### src/rtl/duft_ap_chain_slave.sv
// Responder end of the DUFT ap_ctrl_chain register-access protocol.
// Decodes single-word read/write transactions into control, status, DUT and DFT windows.
module duft_ap_chain_slave #(
   parameter int ACCESS_LAT = 1,
   parameter int N_DUT_IN   = 8,
   parameter int N_DUT_OUT  = 8,
   parameter int N_DFT_OUT  = 8
) (
   input  logic                     clk,
   input  logic                     ap_rst,
   input  logic [31:0]              addr,
   input  logic [31:0]              wr_data,
   input  logic                     rd_wr,
   input  logic                     ap_start,
   input  logic                     ap_continue,
   output logic                     ap_idle,
   output logic                     ap_ready,
   output logic                     ap_done,
   output logic [31:0]              ap_return,
   output logic [31:0]              op_code,
   output logic                     op_wr,
   output logic [31:0]              cfg,
   output logic [32*N_DUT_IN-1:0]   dut_in,
   input  logic [31:0]              status_in,
   input  logic [32*N_DUT_OUT-1:0]  dut_out,
   input  logic [32*N_DFT_OUT-1:0]  dft_out,
   output logic                     addr_err
);

   localparam int CW     = (ACCESS_LAT > 1) ? $clog2(ACCESS_LAT) : 1;
   localparam int DIN_W  = (N_DUT_IN  > 1) ? $clog2(N_DUT_IN)  : 1;
   localparam int DOUT_W = (N_DUT_OUT > 1) ? $clog2(N_DUT_OUT) : 1;
   localparam int DFT_W  = (N_DFT_OUT > 1) ? $clog2(N_DFT_OUT) : 1;
   localparam logic [CW-1:0] LAST_CNT = CW'(ACCESS_LAT - 1);

   localparam logic [31:0] A_OPCODE   = 32'h0000_0000;
   localparam logic [31:0] A_STATE    = 32'h0000_0001;
   localparam logic [31:0] A_CONFIG   = 32'h0000_0002;
   localparam logic [31:0] A_DUT_IN   = 32'h0000_0010;
   localparam logic [31:0] A_DUT_OUT  = 32'h0000_0018;
   localparam logic [31:0] A_DFT_OUT  = 32'h0000_0020;
   localparam logic [31:0] A_TEST_IN  = 32'hFF00_0000;
   localparam logic [31:0] A_TEST_OUT = 32'hFF00_0001;

   typedef enum logic [1:0] {S_IDLE, S_EXEC, S_DONE} state_t;

   state_t                      r_state;
   state_t                      w_nextState;
   logic [CW-1:0]               r_latCnt;
   logic [31:0]                 r_addr;
   logic [31:0]                 r_wrData;
   logic                        r_rdWr;
   logic [31:0]                 r_apReturn;
   logic [31:0]                 r_opCode;
   logic                        r_opWr;
   logic [31:0]                 r_cfg;
   logic [31:0]                 r_test;
   logic                        r_addrErr;
   logic [N_DUT_IN-1:0][31:0]   r_dutIn;
   logic [N_DUT_OUT-1:0][31:0]  w_dutOut;
   logic [N_DFT_OUT-1:0][31:0]  w_dftOut;
   logic                        w_lastExec;
   logic                        w_hitDutIn;
   logic                        w_hitDutOut;
   logic                        w_hitDftOut;
   logic [31:0]                 w_rdData;
   logic                        w_valid;
   logic                        w_ro;
   logic                        w_err;

   assign w_dutOut   = dut_out;
   assign w_dftOut   = dft_out;
   assign w_lastExec = (r_state == S_EXEC) && (r_latCnt == LAST_CNT);

   // Window bases are aligned to their maximum size, so the low address bits are the word index.
   assign w_hitDutIn  = (r_addr >= A_DUT_IN)  && (r_addr < A_DUT_IN  + 32'(N_DUT_IN));
   assign w_hitDutOut = (r_addr >= A_DUT_OUT) && (r_addr < A_DUT_OUT + 32'(N_DUT_OUT));
   assign w_hitDftOut = (r_addr >= A_DFT_OUT) && (r_addr < A_DFT_OUT + 32'(N_DFT_OUT));

   always_comb begin
      w_rdData = '0;
      w_valid  = 1'b0;
      w_ro     = 1'b0;
      if (r_addr == A_OPCODE) begin
         w_rdData = r_opCode;
         w_valid  = 1'b1;
      end else if (r_addr == A_STATE) begin
         w_rdData = status_in;
         w_valid  = 1'b1;
         w_ro     = 1'b1;
      end else if (r_addr == A_CONFIG) begin
         w_rdData = r_cfg;
         w_valid  = 1'b1;
      end else if (r_addr == A_TEST_IN) begin
         w_rdData = r_test;
         w_valid  = 1'b1;
      end else if (r_addr == A_TEST_OUT) begin
         w_rdData = r_test;
         w_valid  = 1'b1;
         w_ro     = 1'b1;
      end else if (w_hitDutIn) begin
         w_rdData = r_dutIn[r_addr[DIN_W-1:0]];
         w_valid  = 1'b1;
      end else if (w_hitDutOut) begin
         w_rdData = w_dutOut[r_addr[DOUT_W-1:0]];
         w_valid  = 1'b1;
         w_ro     = 1'b1;
      end else if (w_hitDftOut) begin
         w_rdData = w_dftOut[r_addr[DFT_W-1:0]];
         w_valid  = 1'b1;
         w_ro     = 1'b1;
      end
   end

   assign w_err = !w_valid || (!r_rdWr && w_ro);

   always_ff @(posedge clk) begin
      if (ap_rst) r_state <= S_IDLE;
      else        r_state <= w_nextState;
   end

   always_comb begin
      w_nextState = r_state;
      ap_idle     = 1'b0;
      ap_ready    = 1'b0;
      ap_done     = 1'b0;
      case (r_state)
         S_IDLE: begin
            ap_idle = 1'b1;
            if (ap_start) w_nextState = S_EXEC;
         end
         S_EXEC: begin
            ap_ready = (r_latCnt == '0);
            if (w_lastExec) w_nextState = S_DONE;
         end
         S_DONE: begin
            ap_done = 1'b1;
            if (ap_continue) w_nextState = S_IDLE;
         end
         default: w_nextState = S_IDLE;
      endcase
   end

   // Abandoned transactions never commit because reset clears everything before w_lastExec is seen.
   always_ff @(posedge clk) begin
      if (ap_rst) begin
         r_latCnt   <= '0;
         r_addr     <= '0;
         r_wrData   <= '0;
         r_rdWr     <= 1'b0;
         r_apReturn <= '0;
         r_opCode   <= '0;
         r_opWr     <= 1'b0;
         r_cfg      <= '0;
         r_test     <= '0;
         r_addrErr  <= 1'b0;
         r_dutIn    <= '0;
      end else begin
         r_opWr    <= 1'b0;
         r_addrErr <= 1'b0;
         r_latCnt  <= (r_state == S_EXEC && !w_lastExec) ? r_latCnt + 1'b1 : '0;
         if (r_state == S_IDLE && ap_start) begin
            r_addr   <= addr;
            r_wrData <= wr_data;
            r_rdWr   <= rd_wr;
         end
         if (w_lastExec) begin
            r_addrErr <= w_err;
            if (r_rdWr) begin
               r_apReturn <= w_rdData;
            end else if (!w_err) begin
               if (r_addr == A_OPCODE) begin
                  r_opCode <= r_wrData;
                  r_opWr   <= 1'b1;
               end
               if (r_addr == A_CONFIG)  r_cfg  <= r_wrData;
               if (r_addr == A_TEST_IN) r_test <= r_wrData;
               if (w_hitDutIn)          r_dutIn[r_addr[DIN_W-1:0]] <= r_wrData;
            end
         end
      end
   end

   assign ap_return = r_apReturn;
   assign op_code   = r_opCode;
   assign op_wr     = r_opWr;
   assign cfg       = r_cfg;
   assign dut_in    = r_dutIn;
   assign addr_err  = r_addrErr;

endmodule

### config.mk
export PLATFORM = asap7
export DESIGN_NAME = duft_ap_chain_slave
export DESIGN_NICKNAME = d
export VERILOG_FILES = /design/src/rtl/duft_ap_chain_slave.sv
export SDC_FILE = /design/constraint.sdc
export NUM_CORES = 1
export LEC_CHECK = 0
export BUFFER_PORTS_ARGS = -buffer_cell BUFx2_ASAP7_75t_R
export CORE_MARGIN = 0.5
export CORE_UTILIZATION = 35
export CORNER = BC
export CTS_CLUSTER_DIAMETER = 30
export CTS_CLUSTER_SIZE = 16
export DETAILED_ROUTE_END_ITERATION = 12
export HOLD_SLACK_MARGIN = 2.0
export PLACE_DENSITY = 0.65
export SYNTH_ARGS = -nofsm -noshare
export SYNTH_HDL_FRONTEND = slang
export SYNTH_SLANG_ARGS = --single-unit
### constraint.sdc
# times in ps, capacitances in fF
create_clock -name clk -period 330 [get_ports clk]
set_clock_uncertainty 20 [all_clocks]
set_input_delay 16.5 -clock clk [delete_from_list [all_inputs] [get_ports clk]]
set_output_delay 16.5 -clock clk [all_outputs]
set_load 1 [all_outputs]
==> results of run 1 <==
routing by layer:
layer	wire [um]	GRT usage	vias to the layer above	part of all wire
M1	-	-	14035	-
M2	6126	0.4100	22282	0.30
M3	8920	0.3771	4921	0.44
M4	3621	0.1054	898	0.18
M5	1342	0.07508	29	0.067
M6	76	0.006111	6	0.0038
M7	0	0	-	0
final cells by class:
type | instances | area, um2
clock inverter | 4 | 1.283
fill | 5836 | 581.7
clock buffer | 38 | 10.47
inverter | 427 | 18.79
sequential | 454 | 132.5
timing repair buffer | 1673 | 127.4
multi-input combinational | 1945 | 207.5
tap | 306 | 8.923
tie | 1 | 0.04374
worst max-delay path: cells and delay by family (launching register included):
kind / cells / cell delay (ps)
buf+inv: 3 / 53
compound gates: 6 / 160
flops: 1 / 55
cell usage in the layout, fill, tap and decap left out, types with 5 or more instances in the layout:
master                instances
BUFx2_ASAP7_75t_R          1540
AO21x1_ASAP7_75t_R          491
OA211x2_ASAP7_75t_R         467
DFFHQNx1_ASAP7_75t_R        451
INVx1_ASAP7_75t_R           423
NAND2x1_ASAP7_75t_R         280
AND2x2_ASAP7_75t_R          170
AO22x1_ASAP7_75t_R          134
BUFx3_ASAP7_75t_R            87
AO221x1_ASAP7_75t_R          81
AO222x2_ASAP7_75t_R          74
OA21x2_ASAP7_75t_R           68
BUFx6f_ASAP7_75t_R           47
AO32x1_ASAP7_75t_R           33
BUFx16f_ASAP7_75t_R          29
OR3x1_ASAP7_75t_R            20
NOR2x1_ASAP7_75t_R           19
AND4x1_ASAP7_75t_R           14
AND2x4_ASAP7_75t_R           11
AND3x1_ASAP7_75t_R           11
OR2x2_ASAP7_75t_R            11
NAND2x2_ASAP7_75t_R           8
AOI21x1_ASAP7_75t_R           6
OAI22x1_ASAP7_75t_R           6
BUFx8_ASAP7_75t_R             5
registers in the layout (all words and copies together) (netlist names):
signal,count
r_rdWr,1
r_wrData,32
ap_return,32
addr_err,1
dut_in,256
r_state,2
r_addr,32
op_code,32
op_wr,1
r_latCnt,1
r_test,32
cfg,32
stage by stage:
stage	cells	power [mW]	area [um2]
floorplan	3158	2.930	384.0
global placement	4227	3.316	451.9
detailed placement	4227	3.315	451.9
CTS	4836	5.165	504.9
global route	4848	5.285	506.9
finish	4848	5.224	506.9
logic make-up (layout without fill, tap and decap cells):
| family | after synthesis | in the layout |
|---|---|---|
| other | 1 | 1 |
| buffers and inverters | 758 | 2142 |
| AND/OR/NAND/NOR | 564 | 564 |
| flip-flops | 454 | 454 |
| AO/OA/AOI/OAI | 1381 | 1381 |
report_power, final:
| group | internal [mW] | switching [mW] |
|---|---|---|
| registers | 2.12 | 0.0327 |
| clock network | 0.917 | 0.860 |
| logic | 0.644 | 0.649 |
timing repair:
action / 4_1_cts / 5_1_grt
setup endpoints to repair: 0 / 19
setup buffers: 0 / 12
hold endpoints to repair: 100 / 0
hold buffers: 567 / 0
gates resized for setup: 0 / 17
path summary, 6_finish.rpt:
| path | endpoint | slack (ps) | start | cells after the start |
|---|---|---|---|---|
| setup reg to reg | ap_return[28] | -10 | r_addr[0] | 9 |
| hold / removal | ap_return[18] | 3 | dut_out[146] | 6 |
| setup / recovery | ap_return[28] | -10 | r_addr[0] | 9 |
| hold reg to reg | r_state[0] | 24 | r_state[1] | 1 |
==> flow_metrics.env, run 1 <==
export IMPL_outcome="finished, violations left"
export IMPL_violations="negative setup slack"
export IMPL_syn_nets=3771
export IMPL_timing_slew_headroom=0.5565
export IMPL_maximum_number_of_pins_on_one_net_before_global_route_repair=68
export IMPL_start_util=0.3528
export IMPL_fmax_mhz=2942
export IMPL_area_of_the_placeable_core_um2=1089
export IMPL_yosys_register_bits=454
export IMPL_final_antenna_net_count=0
export IMPL_die_area_um2=1164
export IMPL_final_hold_violation_count=0
export IMPL_buffer_ports_inserted=969
export IMPL_dr_pass1_iters=7
export IMPL_synth_warnings=1
export IMPL_post_route_setup_tns_ps=-26.94
export IMPL_die_w_um=34.12
export IMPL_insertion_delay_of_the_later_clocked_pin_in_the_worst_skew_pair_ps=77
export IMPL_worst_endpoint_arrival_ps=389
export IMPL_worst_endpoint_required_ps=379
export IMPL_fin_worst_hold_slack_ps=3.427
export IMPL_drt_total_wl_um=20090
export IMPL_place_hpwl_um=15360
export IMPL_synth_adder_area_share=0
export IMPL_netlist_instances=3158
export IMPL_fp_row_count=122
export IMPL_grt_pass1_wl_um=26090
export IMPL_post_synth_cell_area_avg_um2=0.1216
export IMPL_critical_path_startpoint_type="flip-flop"
export IMPL_critPathKind="reg -> reg"
export IMPL_setup_viol=5
export IMPL_clock_path_buffers=3
export IMPL_cts_buffers_inserted=34
export IMPL_path_clk_slew_ps=14
export IMPL_die_y_um=34.12
export IMPL_global_route_usage_total=0.1974
export IMPL_p_leak_nw=356.2
export IMPL_synthesized_area_fraction_occupied_by_xor_and_xnor_cells=0
export IMPL_crit_path_end_kind="flip-flop"
export IMPL_pin_count=970
export IMPL_post_synthesis_compound_gate_area_fraction=0.4052
export IMPL_insertedDiodeCount=0
export IMPL_routabilityCongestion=0.6489
export IMPL_timing_max_transition_violations_final=0
export IMPL_yosys_most_used_dff="DFFHQNx1_ASAP7_75t_R"
export IMPL_global_route_overflow_total=0
export IMPL_post_route_drc_count=0
export IMPL_hold_path_class="in -> reg"
export IMPL_ctsHtreeMaxLevel=2
export IMPL_synth_top_cell_by_area="DFFHQNx1_ASAP7_75t_R"
export IMPL_vias=42171
export IMPL_cts_root_buffer="BUFx8_ASAP7_75t_R"
export IMPL_tritoncts_num_sinks=454
export IMPL_ir_drop_mv=4.328
export IMPL_cellPowerDensity_nw_per_um2=10310
export IMPL_synth_cell_type_count=40
export IMPL_tritoncts="built"
export IMPL_drv_max_cap_violation_count=0
export IMPL_finalWorstSetupSlack_ps=-9.946
export IMPL_yosys_cell_count_top_type="AO21x1_ASAP7_75t_R"
export IMPL_detailed_route_wire_length_per_cell_um=4.143
export IMPL_tightestPinTransition_ps=141.9
export IMPL_netlist_top_cells_area="DFFHQNx1_ASAP7_75t_R (34%), OA211x2_ASAP7_75t_R (14%), AO21x1_ASAP7_75t_R (11%)"
export IMPL_synth_comb_area_leader="compound AO/OA/AOI/OAI gates"
export IMPL_synth_top_area_share=0.3447
export IMPL_detailedPlace_worstSlack_ps=20.53
export IMPL_initialDrtViolationCount=1460
export IMPL_drt_vias_per_instance=8.699
export IMPL_worstPathMaxFanout=47
export IMPL_num_nets_final=5149
export IMPL_vias_in_the_first_global_route=35460
export IMPL_rsz0062_at_grt="yes"
export IMPL_critical_path_top_cell_by_count="OA21x2_ASAP7_75t_R"
export IMPL_worst_path_largest_cell_delay_ps=57
export IMPL_ys_seq_area_frac=0.3447
export IMPL_worst_path_max_delay_cell="OA211x2_ASAP7_75t_R"
export IMPL_post_route_cells_drive_above_1_share=0.5627
export IMPL_asyncSetResetFlopFracSynth=0
export IMPL_layout_worst_path_cycle_share=1.030
export IMPL_layout_min_cycle_time_ps=339.9
export IMPL_most_numerous_cell_types_in_the_synthesized_netlist="AO21x1_ASAP7_75t_R (493), OA211x2_ASAP7_75t_R (467), DFFHQNx1_ASAP7_75t_R (454)"
export IMPL_synth_area_um2=384.0
export IMPL_yosys_area_share_simple=0.1337
export IMPL_crit_chain="BUFx6f -> BUFx12f -> OA211x2 -> AO21x1 -> AO21x2 -> AO222x2 -> OA21x2 -> BUFx2 -> OA21x2"
export IMPL_layout_area_growth_over_synthesis_pct=32.00
export IMPL_postLayoutCoreUtil=0.4656
(Power assumes the default switching activity.)
==> run 2: changes to the inputs <==
--- a/config.mk
+++ b/config.mk
@@ -5,15 +5,15 @@
 export SDC_FILE = /design/constraint.sdc
 export NUM_CORES = 1
 export LEC_CHECK = 0
-export BUFFER_PORTS_ARGS = -buffer_cell BUFx2_ASAP7_75t_R
 export CORE_MARGIN = 0.5
 export CORE_UTILIZATION = 35
 export CORNER = BC
 export CTS_CLUSTER_DIAMETER = 30
 export CTS_CLUSTER_SIZE = 16
 export DETAILED_ROUTE_END_ITERATION = 12
+export DONT_BUFFER_PORTS = 1
 export HOLD_SLACK_MARGIN = 2.0
-export PLACE_DENSITY = 0.65
+export PLACE_DENSITY = 0.57
 export SYNTH_ARGS = -nofsm -noshare
 export SYNTH_HDL_FRONTEND = slang
 export SYNTH_SLANG_ARGS = --single-unit
==> flow_metrics.env, run 2 (synthesis results as in run 1) <==
export IMPL_outcome="finished, violations left"
export IMPL_violations="negative setup slack"
export IMPL_critical_path_reg2reg_startpoint="r_addr[1]"
export IMPL_finish_instance_area_um2=447.7
export IMPL_drt_vias_per_instance=9.269
export IMPL_layout_commonest_cell="BUFx2_ASAP7_75t_R"
export IMPL_initialDrtViolationCount=1285
export IMPL_post_route_drc_count=0
export IMPL_insertedDiodeCount=0
export IMPL_maximum_number_of_pins_on_one_net_before_global_route_repair=81
export IMPL_tightestPinTransition_ps=171.0
export IMPL_fp_row_count=122
export IMPL_drv_max_cap_violation_count=0
export IMPL_timing_max_transition_violations_final=0
export IMPL_share_comb_of_total_power=0.233
export IMPL_whs_path_depth=5
export IMPL_layout_worst_path_cycle_share=1.008
export IMPL_timing_reg2reg_worst_path_depth=8
export IMPL_tritoncts_num_sinks=454
export IMPL_worst_endpoint_arrival_ps=378
export IMPL_path_clk_slew_ps=13
export IMPL_detailed_route_wire_length_per_cell_um=4.690
export IMPL_fin_worst_hold_slack_ps=0.4493
export IMPL_tritoncts="built"
export IMPL_pin_count=970
export IMPL_area_of_the_placeable_core_um2=1089
export IMPL_dpl_instance_area_um2=380.2
export IMPL_timing_critical_path_from="r_addr[1]"
export IMPL_worstPathMaxFanout=48
export IMPL_layout_min_cycle_time_ps=332.5
export IMPL_worst_r2r_setup_slack_ps=-3
export IMPL_p_leak_nw=310.1
export IMPL_post_route_setup_tns_ps=-2.550
export IMPL_sequential_share_of_power=0.416
export IMPL_swShare=0.2950
export IMPL_detailedPlace_worstSlack_ps=2.795
export IMPL_vias_in_the_first_global_route=31221
export IMPL_critPathKind="reg -> reg"
export IMPL_internal_power_mw=3.651
export IMPL_vias=37532
export IMPL_die_y_um=34.12
export IMPL_final_cell_mix="BUFx2_ASAP7_75t_R (761), AO21x1_ASAP7_75t_R (493), OA211x2_ASAP7_75t_R (467)"
export IMPL_hold_wc_startpoint="dft_out[239]"
export IMPL_r2r_end="ap_return[22]"
export IMPL_clock_power_share=0.351
export IMPL_dr_pass1_iters=5
export IMPL_wl_m4_um=3338
export IMPL_cts_root_buffer="BUFx8_ASAP7_75t_R"
export IMPL_num_nets_final=4342
export IMPL_final_hold_violation_count=0
export IMPL_postLayoutCoreUtil=0.4113
export IMPL_post_route_cells_drive_above_1_share=0.4683
export IMPL_place_hpwl_um=14300
export IMPL_critical_path_startpoint_type="flip-flop"
export IMPL_hold_path_class="in -> reg"
export IMPL_global_route_overflow_total=0
export IMPL_routabilityCongestion=0.6485
export IMPL_ir_drop_mv=5.034
export IMPL_largest_reg_flops=256
export IMPL_crit_path_end_kind="flip-flop"
export IMPL_crit_path_end="ap_return[22]"
export IMPL_final_antenna_net_count=0
export IMPL_setup_viol=2
export IMPL_drt_total_wl_um=18990
export IMPL_buffer_ports_inserted=0
export IMPL_worst_endpoint_required_ps=376
export IMPL_highest_signal_layer="M7"
export IMPL_layout_area_growth_over_synthesis_pct=16.60
export IMPL_wl_m3_um=8407
export IMPL_cellPowerDensity_nw_per_um2=11570
export IMPL_clock_path_buffers=3
export IMPL_cts_buffers_inserted=34
export IMPL_insertion_delay_of_the_later_clocked_pin_in_the_worst_skew_pair_ps=78
export IMPL_timing_slew_headroom=0.4655
export IMPL_finalWorstSetupSlack_ps=-2.535
export IMPL_m2_length_um=5998
export IMPL_ctsHtreeMaxLevel=2
export IMPL_grt_pass1_wl_um=24360
export IMPL_fmax_mhz=3007
export IMPL_die_area_um2=1164
export IMPL_power_net_switching_mw=1.528
export IMPL_die_w_um=34.12
export IMPL_global_route_usage_total=0.1859
export IMPL_start_util=0.3528
-- run 2: worst min path at each step --
stage	to	slack, ps
6_report	ap_return[15]	0.4
5_1_grt	ap_return[30]	2
4_1_cts	ap_return[28]	-25
3_5_place_dp	r_state[1]	-6
3_3_place_gp	r_state[1]	-6
2_1_floorplan	r_state[1]	-9
-- run 2: metal layers --
| metal | vias to the layer above | track usage |
|---|---|---|
| M1 | 12429 | - |
| M2 | 20099 | 0.3757 |
| M3 | 4166 | 0.3506 |
| M4 | 780 | 0.1199 |
| M5 | 40 | 0.06406 |
| M6 | 18 | 0.009712 |
| M7 | - | 0.0003831 |
-- run 2: per-stage QoR --
stage                     std cells  power, mW
after global placement         3246      3.144
after global routing           4049      5.252
final                          4049      5.179
after CTS                      3956      5.101
after floorplan                3158      2.930
after detailed placement       3246      3.144
-- run 2: power groups by stage --
stage	sequential [mW]	combinational [mW]	clock [mW]
floorplan	2.21	0.721	0
global placement	2.22	0.924	0
detailed placement	2.22	0.923	0
CTS	2.16	1.14	1.80
global route	2.15	1.23	1.86
finish	2.15	1.21	1.82
-- run 2: worst max-delay path: stages, from the launching register on --
cell and delay [ps]:
DFFHQNx2_ASAP7_75t_R 59, BUFx6f_ASAP7_75t_R 24, AND2x2_ASAP7_75t_R 42, AO21x1_ASAP7_75t_R 16, AO22x1_ASAP7_75t_R 18, BUFx2_ASAP7_75t_R 14
AO21x1_ASAP7_75t_R 19, AO222x2_ASAP7_75t_R 38, OA21x2_ASAP7_75t_R 19
-- run 2: repair_timing --
action / CTS / global route
setup buffers: 0 / 4
endpoints found under the hold margin: 131 / 29
resized for setup: 0 / 5
endpoints found under the setup margin: 0 / 29
hold buffers: 660 / 89
-- run 2: layout make-up --
class / instances / area (um2)
multi-input cells: 1945 / 207.2
flip-flops and latches: 454 / 132.5
clock inverters: 4 / 1.283
tie cells: 1 / 0.04374
repair buffers: 866 / 67.96
inverters: 427 / 18.81
clock buffers: 46 / 11.05
fillers: 5417 / 640.9
well taps: 306 / 8.923
==> run 3: changes to the inputs <==
==> config.mk (replaced) <==
export PLATFORM = asap7
export DESIGN_NAME = duft_ap_chain_slave
export DESIGN_NICKNAME = d
export VERILOG_FILES = /design/src/rtl/duft_ap_chain_slave.sv
export SDC_FILE = /design/constraint.sdc
export NUM_CORES = 1
export LEC_CHECK = 0
export CORE_AREA = 0.5 0.5 32.6 32.8
export CORNER = BC
export CTS_CLUSTER_DIAMETER = 50
export CTS_CLUSTER_SIZE = 16
export DETAILED_ROUTE_END_ITERATION = 12
export DIE_AREA = 0 0 33.1 33.3
export DONT_BUFFER_PORTS = 1
export HOLD_SLACK_MARGIN = 2.0
export PLACE_DENSITY = 0.6
export SYNTH_ARGS = -nofsm -noshare
export SYNTH_HDL_FRONTEND = slang
export SYNTH_SLANG_ARGS = --single-unit
==> flow_metrics.env, run 3 (synthesis results as in run 1) <==
export IMPL_fmax_mhz=3054
export IMPL_final_cell_mix="BUFx2_ASAP7_75t_R (722), AO21x1_ASAP7_75t_R (489), OA211x2_ASAP7_75t_R (467)"
export IMPL_tritoncts="built"
export IMPL_dr_pass1_iters=6
export IMPL_internal_power_mw=3.650
export IMPL_place_hpwl_um=14650
export IMPL_post_route_cells_drive_above_1_share=0.4697
export IMPL_global_route_usage_total=0.1973
export IMPL_postLayoutCoreUtil=0.4364
export IMPL_fin_worst_hold_slack_ps=1.853
export IMPL_post_route_drc_count=0
export IMPL_layout_area_growth_over_synthesis_pct=16.92
export IMPL_global_route_overflow_total=0
export IMPL_gr_max_usage_layer="M2"
export IMPL_critical_path_reg2reg_startpoint="r_addr[1]"
export IMPL_initialDrtViolationCount=1354
export IMPL_drt_vias_per_instance=9.424
export IMPL_grt_pass1_wl_um=24690
export IMPL_ir_drop_mv=5.354
export IMPL_clock_path_buffers=3
export IMPL_layout_min_cycle_time_ps=327.4
export IMPL_power_net_switching_mw=1.524
export IMPL_vias_in_the_first_global_route=31176
export IMPL_critPathKind="reg -> reg"
export IMPL_global_route_usage_m3=0.3722
export IMPL_grt_use_m2=0.3894
export IMPL_final_antenna_net_count=0
export IMPL_worst_endpoint_arrival_ps=373
export IMPL_crit_path_end_kind="flip-flop"
export IMPL_timing_max_transition_violations_final=0
export IMPL_die_area_um2=1102
export IMPL_buffer_ports_inserted=0
export IMPL_drt_total_wl_um=19260
export IMPL_drv_max_cap_violation_count=0
export IMPL_path_clk_slew_ps=14
export IMPL_tightestPinTransition_ps=203.2
export IMPL_outcome="finished clean"
export IMPL_pin_count=970
export IMPL_tritoncts_num_sinks=454
export IMPL_timing_slew_headroom=0.3651
export IMPL_die_y_um=33.30
export IMPL_timing_critical_path_from="r_addr[1]"
export IMPL_cts_root_buffer="BUFx8_ASAP7_75t_R"
export IMPL_final_hold_violation_count=0
export IMPL_hold_wc_startpoint="dut_out[227]"
export IMPL_fill_cells=5333
export IMPL_insertedDiodeCount=0
export IMPL_num_nets_final=4342
export IMPL_cellPowerDensity_nw_per_um2=11520
export IMPL_worstPathMaxFanout=40
export IMPL_hold_path_class="in -> reg"
export IMPL_die_w_um=33.10
export IMPL_ctsHtreeMaxLevel=2
export IMPL_worst_endpoint_required_ps=376
export IMPL_start_util=0.3732
export IMPL_setup_viol=0
export IMPL_layout_worst_path_cycle_share=0.9922
export IMPL_worst_path_max_delay_cell="DFFHQNx2_ASAP7_75t_R"
export IMPL_layout_commonest_cell="BUFx2_ASAP7_75t_R"
export IMPL_area_of_the_placeable_core_um2=1029
export IMPL_crit_chain="INVx2 -> AND2x4 -> BUFx6f -> AO32x1 -> AO221x1 -> AO222x2 -> OA21x2 -> BUFx2 -> OA21x2 -> BUFx2"
export IMPL_p_leak_nw=315.0
export IMPL_cts_buffers_inserted=34
export IMPL_detailed_route_wire_length_per_cell_um=4.769
export IMPL_worst_path_largest_cell_delay_ps=54
export IMPL_clock_power_share=0.349
export IMPL_m4_global_route_usage=0.1396
export IMPL_insertion_delay_of_the_later_clocked_pin_in_the_worst_skew_pair_ps=77
export IMPL_share_comb_of_total_power=0.235
export IMPL_critical_path_startpoint_type="flip-flop"
export IMPL_swShare=0.2945
export IMPL_sequential_share_of_power=0.416
export IMPL_fp_row_count=119
export IMPL_largest_reg_flops=256
export IMPL_routabilityCongestion=0.6710
export IMPL_maximum_number_of_pins_on_one_net_before_global_route_repair=108
export IMPL_vias=38064
## run 3: cell types whose count changed in the layout (fill, tap and decap cells not counted), moves of 4 or more
cell                 delta
AO21x1_ASAP7_75t_R      -4
BUFx2_ASAP7_75t_R      -39
AO21x2_ASAP7_75t_R      +4
BUFx12f_ASAP7_75t_R     +4
AND2x4_ASAP7_75t_R      +7
AND2x2_ASAP7_75t_R      -7
BUFx3_ASAP7_75t_R      +29
## run 3: metrics by stage
| step | instance area, um2 | instances | setup TNS [ps] | power (mW) | worst slack, ps |
|---|---|---|---|---|---|
| global route | 449.0 | 4039 | -0.1309 | 5.238 | -0.1309 |
| floorplan | 384.0 | 3158 | 0 | 2.930 | 65.89 |
| detailed placement | 381.8 | 3264 | 0 | 3.146 | 8.924 |
| CTS | 442.3 | 3975 | 0 | 5.090 | 2.295 |
| finish | 449.0 | 4039 | 0 | 5.173 | 2.573 |
| global placement | 381.8 | 3264 | 0 | 3.147 | 9.772 |
## run 3: routing by layer
metal	up-vias	part of all wire	wire (um)
M1	12427	-	-
M2	20387	0.30	5793
M3	4322	0.44	8546
M4	836	0.19	3708
M5	66	0.055	1068
M6	26	0.0045	87
M7	-	0.0029	56
## run 3: layout make-up
cell class | count | area, um2 | share of cell area
Clock buffer | 44 | 10.91 | 0.02429
Clock inverter | 4 | 1.283 | 0.002858
Inverter | 427 | 18.81 | 0.04189
Multi-Input combinational cell | 1945 | 207.8 | 0.4627
Sequential cell | 454 | 132.5 | 0.2950
Tap cell | 298 | 8.690 | 0.01935
Tie cell | 1 | 0.04374 | 0.00009742
Timing Repair Buffer | 865 | 68.96 | 0.1536
Timing Repair inverter | 1 | 0.08748 | 0.0001948
## run 3: final timing paths
path	cells after the start	slack (ps)	endpoint
setup / recovery	10	3	ap_return[20]
hold / removal	6	2	ap_return[3]
setup reg to reg	10	3	ap_return[20]
hold reg to reg	1	23	r_state[0]
## run 3: power by group through the flow
stage	combinational [mW]	sequential (mW)	clock, mW
6_report	1.22	2.15	1.80
5_1_grt	1.24	2.15	1.85
4_1_cts	1.15	2.16	1.79
3_5_place_dp	0.928	2.22	0
3_3_place_gp	0.929	2.22	0
2_1_floorplan	0.721	2.21	0
## run 3: worst max-delay path: cells and delay by family (launching register included)
kind	cells	cell delay, ps
AOI/OAI and AO/OA	5	124
buffers and inverters	4	68
DFF	1	54
and+or+nand+nor	1	26
## run 3: repair_timing
item | in CTS | in global routing
hold endpoints to repair | 127 | 19
setup endpoints to repair | 0 | 27
setup buffers | 0 | 12
gates resized for setup | 0 | 38
hold buffers | 663 | 49
